--- config.mk ---
export PLATFORM = asap7
export DESIGN_NAME = seq_addsub
export DESIGN_NICKNAME = d
export VERILOG_FILES = /design/src/rtl/seq_addsub.sv
export SDC_FILE = /design/constraint.sdc
export NUM_CORES = 1
export LEC_CHECK = 0
export BUFFER_PORTS_ARGS = -buffer_cell BUFx2_ASAP7_75t_R
export CAP_MARGIN = 20
export CORE_UTILIZATION = 50
export CORNER = BC
export DETAILED_ROUTE_END_ITERATION = 8
export PLACE_DENSITY = 0.74
export RECOVER_POWER = 25
export SETUP_SLACK_MARGIN = 15.0
export SYNTH_ARGS = -nofsm -noshare
export SYNTH_HDL_FRONTEND = slang
export SYNTH_SLANG_ARGS = --single-unit
export TNS_END_PERCENT = 20
--- constraint.sdc ---
# times in ps, capacitances in fF
create_clock -name clk -period 175 [get_ports clk]
set_clock_uncertainty 5 [all_clocks]
set_input_delay 8.75 -clock clk [delete_from_list [all_inputs] [get_ports clk]]
set_output_delay 8.75 -clock clk [all_outputs]
set_load 1 [all_outputs]
--- src/rtl/seq_addsub.sv ---
// seq_addsub -- multi-cycle adder/subtractor.
//
// Works through the WIDTH-bit operands CHUNK bits per clock, LSB first. The
// carry between chunks is held in a register. A start/busy/done handshake
// frames each operation. An operation takes N = WIDTH/CHUNK processing
// cycles plus one DONE cycle.
//
// Parameters:
//   WIDTH    operand/result width (>= 2)
//   CHUNK    bits processed per clock (must divide WIDTH)
//
// Ports:
//   clk       clock, rising edge
//   rst_n     synchronous active-low reset
//   start     request an operation (sampled in IDLE or DONE only)
//   sub       0: a + b + cin, 1: a - b (cin ignored)
//   a, b      operands, latched on the accepted start
//   cin       carry-in for add, latched on the accepted start
//   busy      high while the operation is running
//   done      one-cycle pulse when sum/cout/overflow become valid
//   sum       result, held until the next accepted start
//   cout      carry out of the MSB (sub: 1 = no borrow)
//   overflow  signed overflow (carry into MSB xor carry out of MSB)
//   zero      (only with SEQ_ADDSUB_ZERO_FLAG_EN) result was all zeros
//
// Optional feature macro: SEQ_ADDSUB_ZERO_FLAG_EN adds the zero output.

module seq_addsub #(
  parameter int WIDTH = 8,
  parameter int CHUNK = 1
) (
  input  logic             clk,
  input  logic             rst_n,
  input  logic             start,
  input  logic             sub,
  input  logic [WIDTH-1:0] a,
  input  logic [WIDTH-1:0] b,
  input  logic             cin,
  output logic             busy,
  output logic             done,
  output logic [WIDTH-1:0] sum,
  output logic             cout,
`ifdef SEQ_ADDSUB_ZERO_FLAG_EN
  output logic             zero,
`endif
  output logic             overflow
);

  localparam int N     = WIDTH / CHUNK;
  localparam int CNT_W = (N > 1) ? $clog2(N) : 1;

  typedef enum logic [1:0] {
    S_IDLE = 2'd0,
    S_RUN  = 2'd1,
    S_DONE = 2'd2
  } state_e;

  state_e             state_q, state_d;
  logic [WIDTH-1:0]   a_q, a_d;
  logic [WIDTH-1:0]   b_q, b_d;
  logic [WIDTH-1:0]   sum_q, sum_d;
  logic               carry_q, carry_d;
  logic [CNT_W-1:0]   cnt_q, cnt_d;
  logic               busy_q, busy_d;
  logic               done_q, done_d;
  logic               cout_q, cout_d;
  logic               ovf_q, ovf_d;
`ifdef SEQ_ADDSUB_ZERO_FLAG_EN
  logic               zero_q, zero_d;
`endif

  // Chunk adder: low CHUNK bits of A and B plus the running carry.
  logic [CHUNK:0]       chunk_add_s;
  logic [CHUNK-1:0]     chunk_sum_s;
  logic                 chunk_cout_s;
  logic                 msb_cin_s;
  logic [WIDTH+CHUNK-1:0] sum_shift_s;

  assign chunk_add_s  = {1'b0, a_q[CHUNK-1:0]} + {1'b0, b_q[CHUNK-1:0]}
                      + {{CHUNK{1'b0}}, carry_q};
  assign chunk_sum_s  = chunk_add_s[CHUNK-1:0];
  assign chunk_cout_s = chunk_add_s[CHUNK];
  // Carry into the top bit of this chunk, recovered from that bit's sum.
  // Only meaningful on the final chunk, where it is the carry into the MSB.
  assign msb_cin_s    = a_q[CHUNK-1] ^ b_q[CHUNK-1] ^ chunk_sum_s[CHUNK-1];
  // Concatenate then slice so CHUNK == WIDTH needs no zero-width part-select.
  assign sum_shift_s  = {chunk_sum_s, sum_q};

  // Next-state and datapath update for the IDLE/RUN/DONE controller.
  always_comb begin
    state_d = state_q;
    a_d     = a_q;
    b_d     = b_q;
    sum_d   = sum_q;
    carry_d = carry_q;
    cnt_d   = cnt_q;
    cout_d  = cout_q;
    ovf_d   = ovf_q;
`ifdef SEQ_ADDSUB_ZERO_FLAG_EN
    zero_d  = zero_q;
`endif

    case (state_q)
      S_IDLE, S_DONE: begin
        if (start) begin
          a_d     = a;
          // Subtract as a + ~b + 1.
          b_d     = sub ? ~b : b;
          carry_d = sub ? 1'b1 : cin;
          cnt_d   = {CNT_W{1'b0}};
          state_d = S_RUN;
        end else begin
          state_d = S_IDLE;
        end
      end
      S_RUN: begin
        a_d     = a_q >> CHUNK;
        b_d     = b_q >> CHUNK;
        sum_d   = sum_shift_s[WIDTH+CHUNK-1:CHUNK];
        carry_d = chunk_cout_s;
        cnt_d   = cnt_q + {{(CNT_W-1){1'b0}}, 1'b1};
        if (cnt_q == CNT_W'(N - 1)) begin
          cout_d  = chunk_cout_s;
          ovf_d   = msb_cin_s ^ chunk_cout_s;
`ifdef SEQ_ADDSUB_ZERO_FLAG_EN
          zero_d  = (sum_shift_s[WIDTH+CHUNK-1:CHUNK] == {WIDTH{1'b0}});
`endif
          state_d = S_DONE;
        end else begin
          state_d = S_RUN;
        end
      end
      default: begin
        state_d = S_IDLE;
      end
    endcase

    // Status outputs are registered copies of the next state.
    busy_d = (state_d == S_RUN);
    done_d = (state_d == S_DONE);
  end

  // State and datapath registers with synchronous active-low reset.
  always_ff @(posedge clk) begin
    if (!rst_n) begin
      state_q <= S_IDLE;
      a_q     <= {WIDTH{1'b0}};
      b_q     <= {WIDTH{1'b0}};
      sum_q   <= {WIDTH{1'b0}};
      carry_q <= 1'b0;
      cnt_q   <= {CNT_W{1'b0}};
      busy_q  <= 1'b0;
      done_q  <= 1'b0;
      cout_q  <= 1'b0;
      ovf_q   <= 1'b0;
`ifdef SEQ_ADDSUB_ZERO_FLAG_EN
      zero_q  <= 1'b0;
`endif
    end else begin
      state_q <= state_d;
      a_q     <= a_d;
      b_q     <= b_d;
      sum_q   <= sum_d;
      carry_q <= carry_d;
      cnt_q   <= cnt_d;
      busy_q  <= busy_d;
      done_q  <= done_d;
      cout_q  <= cout_d;
      ovf_q   <= ovf_d;
`ifdef SEQ_ADDSUB_ZERO_FLAG_EN
      zero_q  <= zero_d;
`endif
    end
  end

  assign busy     = busy_q;
  assign done     = done_q;
  assign sum      = sum_q;
  assign cout     = cout_q;
  assign overflow = ovf_q;
`ifdef SEQ_ADDSUB_ZERO_FLAG_EN
  assign zero     = zero_q;
`endif

endmodule

; ---- Word level (Yosys, flattened, before mapping)
; Cells that the tools add are included.
[totals]
regBits = 34
inputBits = 21
out_inout_bits = 12
[classes]
n_addsub = 3
n_eq_ne = 6
mux = 13
bitwise_logic = 4
reduce_logical = 5
[ops]
columns = operator, count
row1 = 8-bit case mux with 2 select lines, 2
row2 = 8-bit 2-to-1 mux, 3
row3 = 8-bit NOT, 1
row4 = 3-bit case mux with 2 select lines, 1
row5 = 2-bit by 1-bit == test with 1-bit output (second input constant), 2
row6 = 2-bit == test (second input constant), 2
row7 = 2-bit case mux with 2 select lines, 1
row8 = 2-bit AND reduction, 2
row9 = 3-bit by 1-bit adder with 3-bit output (second input constant), 1
row10 = 3-bit == test (second input constant), 1
row11 = 1-bit 2-to-1 mux, 3
row12 = 3-bit 2-to-1 mux, 1
row13 = 1-bit bitwise XOR, 3
row14 = 1-bit by 1-bit adder with 2-bit output, 1
row15 = 2-bit by 1-bit adder with 2-bit output, 1
row16 = 2-bit zero test, 1
row17 = 2-bit 2-to-1 mux, 1
row18 = 2-bit inequality test (second input constant), 1
row19 = 1-bit case mux with 2 select lines, 1
row20 = 2-bit nonzero test, 1
row21 = 2-bit OR reduction, 1

; ---- Logic depth before layout (Yosys ltp)
; Gate-level depths: netlist (run 1).
[logic_depth]
ltp_word = 4
mapped_depth = 5
depth_no_buf = 5

; ---- Worst setup path after synthesis (run 1)
; Ideal clock, no wire load.
[synth_path]
kind = register -> register
start = register carry_q
end = register ovf_q (netlist: overflow)
setup_time_ps = 10.1
arrival_time_ps = 143.5
path_slack_ps = 16.4
path_stages_with_launch = 6
period_less_slack_ps = 158.6
cell_sequence = DFFHQNx1 > INVx1 > FAx1 > XOR2x2 > OR4x1 > OA211x2
[synth_via]
elab_chain_cells = 3
[synth_lines]
columns = element, line_no
row1 = from (decl), 62  ; logic carry_q, carry_d;
row2 = from (signal assigned), 164  ; carry_q <= carry_d;
row3 = 2-bit by 1-bit adder with 2-bit output (*), 80  ; + {{CHUNK{1'b0}}, carry_q};
row4 = 1-bit bitwise XOR, 85  ; assign msb_cin_s = a_q[CHUNK-1] ^ b_q[CHUNK-1] ^ chunk_sum_s[CHUNK-1];
row5 = 1-bit bitwise XOR (*), 124  ; ovf_d = msb_cin_s ^ chunk_cout_s;
row6 = to (signal assigned), 169  ; ovf_q <= ovf_d;
row7 = to (decl), 67  ; logic ovf_q, ovf_d;
; Every way passes the cells marked *; elsewhere a longest branch is shown, timed or not.
; A chain may end at the register's enable or synchronous reset.

; ---- Worst setup path after layout (run 1)
[layout_path]
start = register state_q[0]
end = register a_q[2]
[layout_via]
elab_chain_cells = 4
word_cells_on_any_way = 8
cone_classes = 3 x eq/ne / 1 x mux / 4 x reduce/logical
[layout_lines]
columns = element, line_no
row1 = from (decl), 58  ; state_e state_q, state_d;
row2 = from (signal assigned), 160  ; state_q <= state_d;
row3 = 2-bit == test / 2-bit zero test (equally long branches), 103  ; case (state_q)
row4 = 2-bit OR reduction, 103
row5 = 2-bit inequality test (no line) / 2-bit nonzero test (equally long branches), n/a
row6 = 2-bit AND reduction (no line), n/a
row7 = to (signal assigned), 147  ; a_q <= {WIDTH{1'b0}};
row8 = to (decl), 59  ; logic [WIDTH-1:0] a_q, a_d;
; Parallel ways exist; a longest one is shown, timed or not.

==> summary.md, run 1 <==
| Metric | Value |
|---|---|
| Worst Tran Pin Value | `approximately 46 ps` |
| Final net count | `about 250` |
| Largest net degree at the start of global routing | `31` |
| Dpl hpwl | `312.7 um` |
| Post-route DRC | `0` |
| GR peak layer | `M3` |
| First-pass GRT wire length | `approximately 740 um` |
| Netlist Area Pre-Place | `between 20 and 25 um2` |
| Outcome | `finished clean` |
| Clock root cell | `BUFx2` |
| Die Y-Extent | `~9 um` |
| CTS tree | `done` |
| Synth cell types | `24` |
| Post-synthesis average cell area | `0.1293 um2` |
| CTS max path bufs | `2` |
| Final worst path period share | `~95%` |
| Initial DRC Count | `31` |
| Nature of the critical path startpoint | `flip-flop` |
| Cell count after synthesis | `184` |
| Lkg Pwr | `roughly 19 nW` |
| Critical path type | `flip-flop to flip-flop` |
| Final setup fails | `0` |
| DR vias | `about 1,900` |
| Io pins | `33` |
| GR Layer Usage M3 | `between 10% and 20%` |
| Final GP Congestion | `a little under 0.5` |
| Worst Path Max Fanout | `17` |
| Post-Route Setup TNS | `0 ps` |
| Area contributors post-synth | `DFFHQNx1, OA211x2, OA21x2` |
| GR Util M2 | `between 10% and 20%` |
| Vias in the first global route | `roughly 1,800` |
| Post-route ant nets | `0` |
| N_diodes | `0` |
| Minimum clock period after layout | `approximately 170 ps` |
| YS warnings | `1` |
| Endpoint class of the critical path | `flip-flop` |
| Total CTS buffers | `5` |
| Sink Count | `32` |
| Core area | `about 46 um2` |
| Clock slew at reported path FFs | `about 22 ps` |
| Synth Net Count | `206` |
| CP required | `slightly above 200 ps` |
| Final core utilization | `61.92%` |
| Primary FF master, synth | `DFFHQNx1` |
| Via/cell ratio | `around 7` |
| First-pass DRT Iterations | `4` |
| Routed Wire Length | `~450 um` |
| FF+latch count, synth | `32` |
| Cell with the most instances after synthesis | `INVx1` |
| Maximum clock frequency | `about 6000 MHz` |
| Final Max Slew Viols | `0` |
| Hold Worst Slack | `between 4 and 5 ps` |
| Area grow syn2layout | `20.46%` |
| Arrival time at the worst endpoint | `197 ps` |
| IO Port Bufs | `32` |
| Initial cell density of the core | `roughly half` |
| Tot GR Track Use | `7.272%` |
| Layout cell share with drive strength beyond 1 | `55.26%` |
| P per Cell Area | `21,330 nW/um2` |
| Largest area contributor in the netlist | `DFFHQNx1` |
| Die width | `8.898 um` |
| Peak VDD IR | `approximately 0.0043 V` |
| M4 Use GR | `about 2.9%` |
| Most frequent cells after synthesis | `INVx1, DFFHQNx1, OA211x2, OA21x2, AO32x1` |
| Final WS setup | `roughly 9.4 ps` |
| Post-synthesis async set-or-reset flop share | `0%` |
| Num rows | `25` |
| Maximum Capacitance Violations | `0` |
| Post-place setup slack | `~13 ps` |
| Total gr overflow | `0` |
| Hold crit path type | `input pin to flip-flop` |
| Worst reg2reg setup slack | `approximately 9.4 ps` |
| Power consumption | `a little over 0.6 mW` |
| DIE AREA | `about 80 um2` |
| Clock Latency Late Sink | `approximately 37 ps` |
| CTS H-tree lvls | `2` |
| Top-area cell type share of the netlist area | `a little under 40%` |
| Rel. slew slack | `approximately 86%` |
| Seq/Total Area, Yosys | `between 30% and 40%` |
| Post-DR wirelength/cell | `1.626 um` |
| Final hold viol count | `0` |
| RSZ-0062 raised after global routing | `true` |
[registers in the layout, indices dropped and copies added, names as in the netlist]
name / flops
cout: 1
sum: 8
state_q: 2
overflow: 1
b_q: 8
cnt_q: 3
carry_q: 1
a_q: 8
[per-stage QoR]
| step | cells | instance area [um2] |
|---|---|---|
| CTS | 278 | 28.69 |
| floorplan | 184 | 23.79 |
| finish | 278 | 28.66 |
| global placement | 258 | 27.09 |
| detailed placement | 258 | 27.09 |
| global route | 278 | 28.66 |
[per-layer routing]
layer	part of all wire [%]	wire (um)	vias up
M3	51	232	146
M1	-	-	737
M7	0	0	-
M2	34	153	987
M5	3.3	15	0
M6	0	0	0
M4	11	51	25
[worst max-delay path, cell delays in order, from the launching register on]
cell	delay, ps
DFFHQNx2	50
BUFx6f	17
BUFx6f	15
AND2x2	29
AO32x1	29
OA21x2	17
[layout make-up]
class	count	area, um2
Sequential cell	32	9.346
Timing Repair Buffer	53	4.228
Inverter	34	1.502
Clock buffer	8	0.6269
Tap cell	50	1.458
Multi-Input combinational cell	101	11.50
Fill cell	253	17.63
[placed cells by master, fill, tap and decap left out, drive strengths merged, types with 3 or more instances in the layout]
| master | instances |
|---|---|
| XOR2 | 9 |
| AO32 | 15 |
| AO21 | 9 |
| INV | 34 |
| BUF | 61 |
| DFFHQN | 32 |
| OA211 | 29 |
| AND3 | 4 |
| AND2 | 3 |
| OA21 | 19 |
[final timing paths]
check / startpoint / end / depth (start not counted)
hold reg to reg: sum[1] / sum[0] / 2
setup reg to reg: state_q[0] / a_q[2] / 5
setup / recovery: state_q[0] / a_q[2] / 5
hold / removal: a[0] / a_q[0] / 4
[where the power goes]
| part | leakage [nW] | switching (mW) | internal, mW |
|---|---|---|---|
| combinational | 12.9 | 0.0618 | 0.0836 |
| clock | 0.391 | 0.0913 | 0.0666 |
| sequential | 5.25 | 0.00759 | 0.301 |
| total | 18.5 | 0.161 | 0.451 |
[cell families after synthesis]
| group | synth area share [%] |
|---|---|
| DFF | 39.22 |
| and+or+nand+nor | 7.230 |
| buffers and inverters | 12.19 |
| adders and majority gates | 0.8578 |
| xor gates and xnor gates | 6.066 |
| AOI/OAI and AO/OA | 34.44 |
[what timing repair did]
| item | CTS | global route |
|---|---|---|
| cloned | 0 | 0 |
| setup buffers | 2 | 0 |
| resized for setup | 1 | 1 |
| hold endpoints to repair | 9 | 0 |
| endpoints found under the setup margin | 1 | 2 |
| hold buffers | 10 | 0 |
Note: power is estimated with default switching activity, not from simulation.
==> run 2: changes to the inputs <==
--- a/config.mk
+++ b/config.mk
@@ -18,2 +18,2 @@
 export SYNTH_SLANG_ARGS = --single-unit
-export TNS_END_PERCENT = 20
+export TNS_END_PERCENT = 1
==> constraint.sdc (replaced) <==
# times in ps, capacitances in fF
create_clock -name clk -period 175 [get_ports clk]
set_clock_uncertainty 5 [all_clocks]
set_input_delay 52.5 -clock clk [delete_from_list [all_inputs] [get_ports clk]]
set_output_delay 52.5 -clock clk [all_outputs]
set_load 1 [all_outputs]
==> summary.md, run 2 (synthesis results as in run 1) <==
| Metric | Value |
|---|---|
| First-pass GRT wire length | `751 um (+1.9%)` |
| CP max stage delay | `47 ps (-4 ps)` |
| Worst Path Max Fanout | `30 (+13)` |
| P per Cell Area | `21,990 nW/um2 (+3.1%)` |
| Initial DRC Count | `57 (+84%)` |
| CTS tree | `done` |
| DIE AREA | `79.17 um2 (unchanged)` |
| GR Util M2 | `15.60% (+1.3 points)` |
| RSZ-0062 raised after global routing | `true` |
| Final worst path period share | `96.63% (+2.0 points)` |
| Rel. slew slack | `74.46% (-11 points)` |
| GR peak layer | `M2` |
| Peak VDD IR | `0.004760 V (+9.7%)` |
| Most frequent cells in the layout | `BUFx2, INVx1, DFFHQNx1` |
| Lkg Pwr | `18.17 nW (-2.0%)` |
| Die width | `8.898 um (unchanged)` |
| Dpl hpwl | `322.7 um (+3.2%)` |
| Total gr overflow | `0 (unchanged)` |
| IO Port Bufs | `32 (unchanged)` |
| CP Cell Sequence | `BUFx2, AND5x1, OA211x2` |
| Commonest non-fill, non-tap cell in the layout | `BUFx2` |
| Final hold viol count | `0 (unchanged)` |
| Final Max Slew Viols | `0 (unchanged)` |
| Layout cell share with drive strength beyond 1 | `53.88% (-1.4 points)` |
| First-pass DRT Iterations | `4 (unchanged)` |
| Clock Latency Late Sink | `38 ps (+2 ps)` |
| Clock power share | `27.3% (+1.5 points)` |
| Final GP Congestion | `0.4949 (+1.4%)` |
| Worst path slowest cell | `DFFHQNx1` |
| Endpoint class of the critical path | `flip-flop` |
| Final core utilization | `60.69% (-1.2 points)` |
| Die Y-Extent | `8.898 um (unchanged)` |
| CTS hold repair buffers | `0 (-10)` |
| Post-Route Setup TNS | `0 ps (unchanged)` |
| Final setup fails | `0 (unchanged)` |
| Post-route DRC | `0 (unchanged)` |
| Critical path type | `flip-flop to flip-flop` |
| Hold crit path type | `input pin to flip-flop` |
| Arrival time at the worst endpoint | `194 ps (-2 ps)` |
| Sink Count | `32 (unchanged)` |
| Minimum clock period after layout | `169.1 ps (+3.486 ps)` |
| M4 Use GR | `3.277% (+0.42 points)` |
| Vias in the first global route | `1,743 (-3.0%)` |
| Maximum clock frequency | `5913 MHz (-2.1%)` |
| Largest net degree at the start of global routing | `31 (unchanged)` |
| Core area | `46.29 um2 (unchanged)` |
| Area grow syn2layout | `18.07%` |
| Reg power frac | `49.9% (-0.5 points)` |
| Worst Tran Pin Value | `81.73 ps (+35.80 ps)` |
| Post-DR wirelength/cell | `1.729 um (+6.3%)` |
| Outcome | `finished clean` |
| Io pins | `33 (unchanged)` |
| Tot GR Track Use | `7.487% (+0.22 points)` |
| Net Switching | `0.1688 mW (+5.1%)` |
| GR Layer Usage M3 | `14.69% (-0.78 points)` |
| N_diodes | `0 (unchanged)` |
| Via/cell ratio | `6.888 (+1.1%)` |
| Total CTS buffers | `5 (unchanged)` |
| Switching Fraction | `27.32% (+1.0 points)` |
| Routed Wire Length | `465 um (+2.9%)` |
| Initial cell density of the core | `51.40% (unchanged)` |
| Post-route ant nets | `0 (unchanged)` |
| Maximum Capacitance Violations | `0 (unchanged)` |
| CTS H-tree lvls | `2 (unchanged)` |
| Final net count | `240 (-3.6%)` |
| CP required | `200 ps (-6 ps)` |
| Clock slew at reported path FFs | `24 ps (+3 ps)` |
| Num rows | `25 (unchanged)` |
| CTS max path bufs | `2 (unchanged)` |
| DR vias | `1,853 (-2.2%)` |
| Gate power share | `22.8% (-1.0 points)` |
| Int Pwr | `0.4491 mW (-0.38%)` |
| Clock root cell | `BUFx2` |
| Nature of the critical path startpoint | `flip-flop` |
## run 2: cell count changes in the layout (fill, tap and decap cells not counted)
| cell | delta |
|---|---|
| BUFx2 | -12 |
| BUFx3 | +3 |
| INVx3 | +2 |
| AND2x2 | -1 |
| AND2x4 | +1 |
| BUFx6f | -1 |
| INVx1 | -1 |
| INVx2 | -1 |
| INVx4 | +1 |
## run 2: metal layers
layer | wire length [um] | vias to the layer above
M2 | 157 | 964
M1 | - | 719
M6 | 0 | 0
M5 | 22 | 0
M4 | 54 | 26
M7 | 0 | -
M3 | 231 | 144
## run 2: path summary, 6_finish.rpt
kind,startpoint,end,slack [ps],cells past startpoint
max,state_q[1],overflow,6,3
min,a[7],a_q[7],33,3
max reg2reg,state_q[1],overflow,6,3
min reg2reg,sum[3],sum[2],47,2
## run 2: per-stage QoR
| stage | setup slack, ps | instances | area [um2] | total power, mW | hold slack [ps] |
|---|---|---|---|---|---|
| 2_1_floorplan | 16.38 | 184 | 23.79 | 0.4290 | 47.50 |
| 3_3_place_gp | 14.80 | 258 | 27.03 | 0.4527 | 46.58 |
| 3_5_place_dp | 12.64 | 258 | 27.03 | 0.4556 | 47.66 |
| 4_1_cts | 8.048 | 269 | 28.11 | 0.6183 | 32.48 |
| 5_1_grt | 3.754 | 269 | 28.10 | 0.6321 | 31.01 |
| 6_report | 5.895 | 269 | 28.10 | 0.6179 | 32.55 |
## run 2: worst max-delay path, delay by kind of cell, from the launching register on
| family | cells | cell delay [ps] |
|---|---|---|
| AND/OR/NAND/NOR | 1 | 39 |
| flip-flops | 1 | 47 |
| AO/OA/AOI/OAI | 1 | 22 |
| buffers and inverters | 1 | 46 |
## run 2: repair_timing
item                                    4_1_cts  5_1_grt
pin swaps                                     0        0
setup buffers                                 3        0
gates resized for setup                       7        0
endpoints found under the setup margin        8       27
## run 2: power groups by stage
stage / combinational [mW] / clock [mW] / sequential (mW)
after detailed placement: 0.136 / 0 / 0.319
after global routing: 0.147 / 0.176 / 0.309
final: 0.141 / 0.169 / 0.308
after global placement: 0.134 / 0 / 0.319
after CTS: 0.141 / 0.169 / 0.308
after floorplan: 0.110 / 0 / 0.319
## run 2: area by class of cell
cell class	count	area (um2)
Tap cell	50	1.458
Sequential cell	32	9.346
Timing Repair Buffer	44	3.499
Fill cell	268	18.20
Multi-Input combinational cell	101	11.56
Clock inverter	1	0.07290
Inverter	34	1.560
Clock buffer	7	0.5978
==> run 3: changes to the inputs <==
- BUFFER_PORTS_ARGS: -buffer_cell BUFx2_ASAP7_75t_R -> -buffer_cell BUFx3_ASAP7_75t_R
==> summary.md, run 3 (synthesis results as in run 1) <==
| Metric | Value |
|---|---|
| Post-route ant nets | `0 (unchanged)` |
| Vias in the first global route | `1,772 (+1.7%)` |
| Net Switching | `0.1600 mW (-5.2%)` |
| CTS tree | `done` |
| Hold endpoint | `state_q[1]` |
| Area grow syn2layout | `19.91%` |
| First-pass GRT wire length | `738 um (-1.7%)` |
| Critical path type | `flip-flop to flip-flop` |
| CP Cell Sequence | `BUFx2, AND5x1, OA211x2` |
| Most frequent cells in the layout | `BUFx3, INVx1, DFFHQNx1` |
| Final GP Congestion | `0.4946 (about the same)` |
| Rel. slew slack | `75.51% (+1.0 points)` |
| Buffers & Inverters on Critical Path | `1 (unchanged)` |
| Hold Worst Slack | `32.81 ps (+0.2553 ps)` |
| Sink Count | `32 (unchanged)` |
| Nature of the critical path startpoint | `flip-flop` |
| CTS max path bufs | `2 (unchanged)` |
| Dpl hpwl | `307.2 um (-4.8%)` |
| Arrival time at the worst endpoint | `192 ps (-3 ps)` |
| Post-Route Setup TNS | `0 ps (unchanged)` |
| Die Y-Extent | `8.898 um (unchanged)` |
| Beginning of the worst hold path | `rst_n` |
| Post-route cell area | `28.53 um2 (+1.6%)` |
| CP required | `199 ps (about the same)` |
| IO Port Bufs | `32 (unchanged)` |
| R2R cell count | `3 (unchanged)` |
| Initial DRC Count | `58 (+1.8%)` |
| CTS hold repair buffers | `0 (unchanged)` |
| Worst Path Max Fanout | `30 (unchanged)` |
| Gate power share | `23.9% (+1.1 points)` |
| Num rows | `25 (unchanged)` |
| P per Cell Area | `21,480 nW/um2 (-2.3%)` |
| Total gr overflow | `0 (unchanged)` |
| Final worst path period share | `95.72% (-0.91 points)` |
| Initial cell density of the core | `51.40% (unchanged)` |
| Core area | `46.29 um2 (unchanged)` |
| Maximum clock frequency | `5970 MHz (+0.95%)` |
| Final setup fails | `0 (unchanged)` |
| Commonest non-fill, non-tap cell in the layout | `BUFx3` |
| Clock slew at reported path FFs | `20 ps (-4 ps)` |
| Die width | `8.898 um (unchanged)` |
| Endpoint class of the critical path | `flip-flop` |
| Power consumption | `0.6130 mW (-0.80%)` |
| Io pins | `33 (unchanged)` |
| Via/cell ratio | `6.832 (-0.82%)` |
| Largest net degree at the start of global routing | `31 (unchanged)` |
| Routed Wire Length | `438 um (-5.8%)` |
| CP max stage delay | `46 ps (about the same)` |
| Worst Tran Pin Value | `78.37 ps (-3.359 ps)` |
| Minimum clock period after layout | `167.5 ps (-1.588 ps)` |
| Outcome | `finished clean` |
| Hold crit path type | `input pin to flip-flop` |
| Switching Fraction | `26.09% (-1.2 points)` |
| Clock power share | `25.8% (-1.5 points)` |
| Lkg Pwr | `18.94 nW (+4.2%)` |
| Clock root cell | `BUFx2` |
| Post-DR wirelength/cell | `1.634 um (-5.5%)` |
| Reg power frac | `50.3% (+0.4 points)` |
| Maximum Capacitance Violations | `0 (unchanged)` |
| N_diodes | `0 (unchanged)` |
| Layout cell share with drive strength beyond 1 | `53.67% (-0.21 points)` |
| Final net count | `239 (-0.42%)` |
| First-pass DRT Iterations | `2 (-2)` |
| Int Pwr | `0.4530 mW (+0.88%)` |
| Post-route DRC | `0 (unchanged)` |
| Placed Area | `27.53 um2 (+1.8%)` |
| Worst path slowest cell | `BUFx2` |
| RSZ-0062 raised after global routing | `true` |
| Top delay family on crit path | `buffers and inverters` |
| Clock Latency Late Sink | `37 ps (about the same)` |
| Final hold viol count | `0 (unchanged)` |
| Worst reg2reg setup slack | `7 ps (+2 ps)` |
| Peak VDD IR | `0.003707 V (-22%)` |
| Final Max Slew Viols | `0 (unchanged)` |
| DR vias | `1,831 (-1.2%)` |
| CTS H-tree lvls | `2 (unchanged)` |
| Tot GR Track Use | `7.353% (-0.13 points)` |
| Hold Crit Depth | `2 (-1)` |
| Total CTS buffers | `5 (unchanged)` |
| FF-to-FF End | `overflow` |
| Reg2Reg Launch Point | `state_q[1]` |
| DIE AREA | `79.17 um2 (unchanged)` |
==> run 3: layout make-up <==
type                            count  area (um2)
Clock buffer                        8      0.6269
Timing Repair Buffer               43       3.980
Multi-Input combinational cell    101       11.56
Fill cell                         253       17.76
Inverter                           34       1.560
Sequential cell                    32       9.346
Tap cell                           50       1.458
==> run 3: worst max path at each step <==
| stage | from | to | cells after the start |
|---|---|---|---|
| after floorplan | carry_q | overflow | 5 |
| after global placement | carry_q | overflow | 5 |
| after detailed placement | carry_q | overflow | 5 |
| after CTS | state_q[0] | busy | 2 |
| after global routing | state_q[1] | overflow | 3 |
| final | state_q[1] | overflow | 3 |
==> run 3: worst reg2reg max path: cells and delay by family (launching register included) <==
family	cells	stage delay, ps
buffers and inverters	1	46
AOI/OAI and AO/OA	1	22
and+or+nand+nor	1	41
DFF	1	46
==> run 3: routing by layer <==
layer / track usage (%) / share of wire, % / wire length (um)
M3: 15.22 / 50 / 220
M4: 2.854 / 9.4 / 41
M5: 3.322 / 3.9 / 17
M2: 14.42 / 36 / 158
M6: 0 / 0 / 0
M7: 0 / 0 / 0
==> run 3: power groups by stage <==
stage / Clock, mW / Combinational, mW / Sequential, mW
after floorplan: 0 / 0.110 / 0.319
after global placement: 0 / 0.141 / 0.319
after detailed placement: 0 / 0.142 / 0.319
after CTS: 0.160 / 0.147 / 0.308
after global routing: 0.168 / 0.153 / 0.309
final: 0.158 / 0.147 / 0.308
==> run 3: timing repair <==
item                       in CTS  in global routing
setup buffers                   3                  0
hold endpoints to repair        0                  0
cloned                          0                  0
resized for setup               6                  0
setup endpoints to repair       2                 18
pin swaps                       0                  0
==> run 3: through the flow <==
| stage | utilization, % | cells | worst slack, ps |
|---|---|---|---|
| 2_1_floorplan | - | 184 | 16.38 |
| 3_3_place_gp | 59.46 | 257 | 15.10 |
| 3_5_place_dp | 59.46 | 257 | 12.56 |
| 4_1_cts | 61.67 | 268 | 10.26 |
| 5_1_grt | 61.64 | 268 | 6.523 |
| 6_report | 61.64 | 268 | 7.482 |
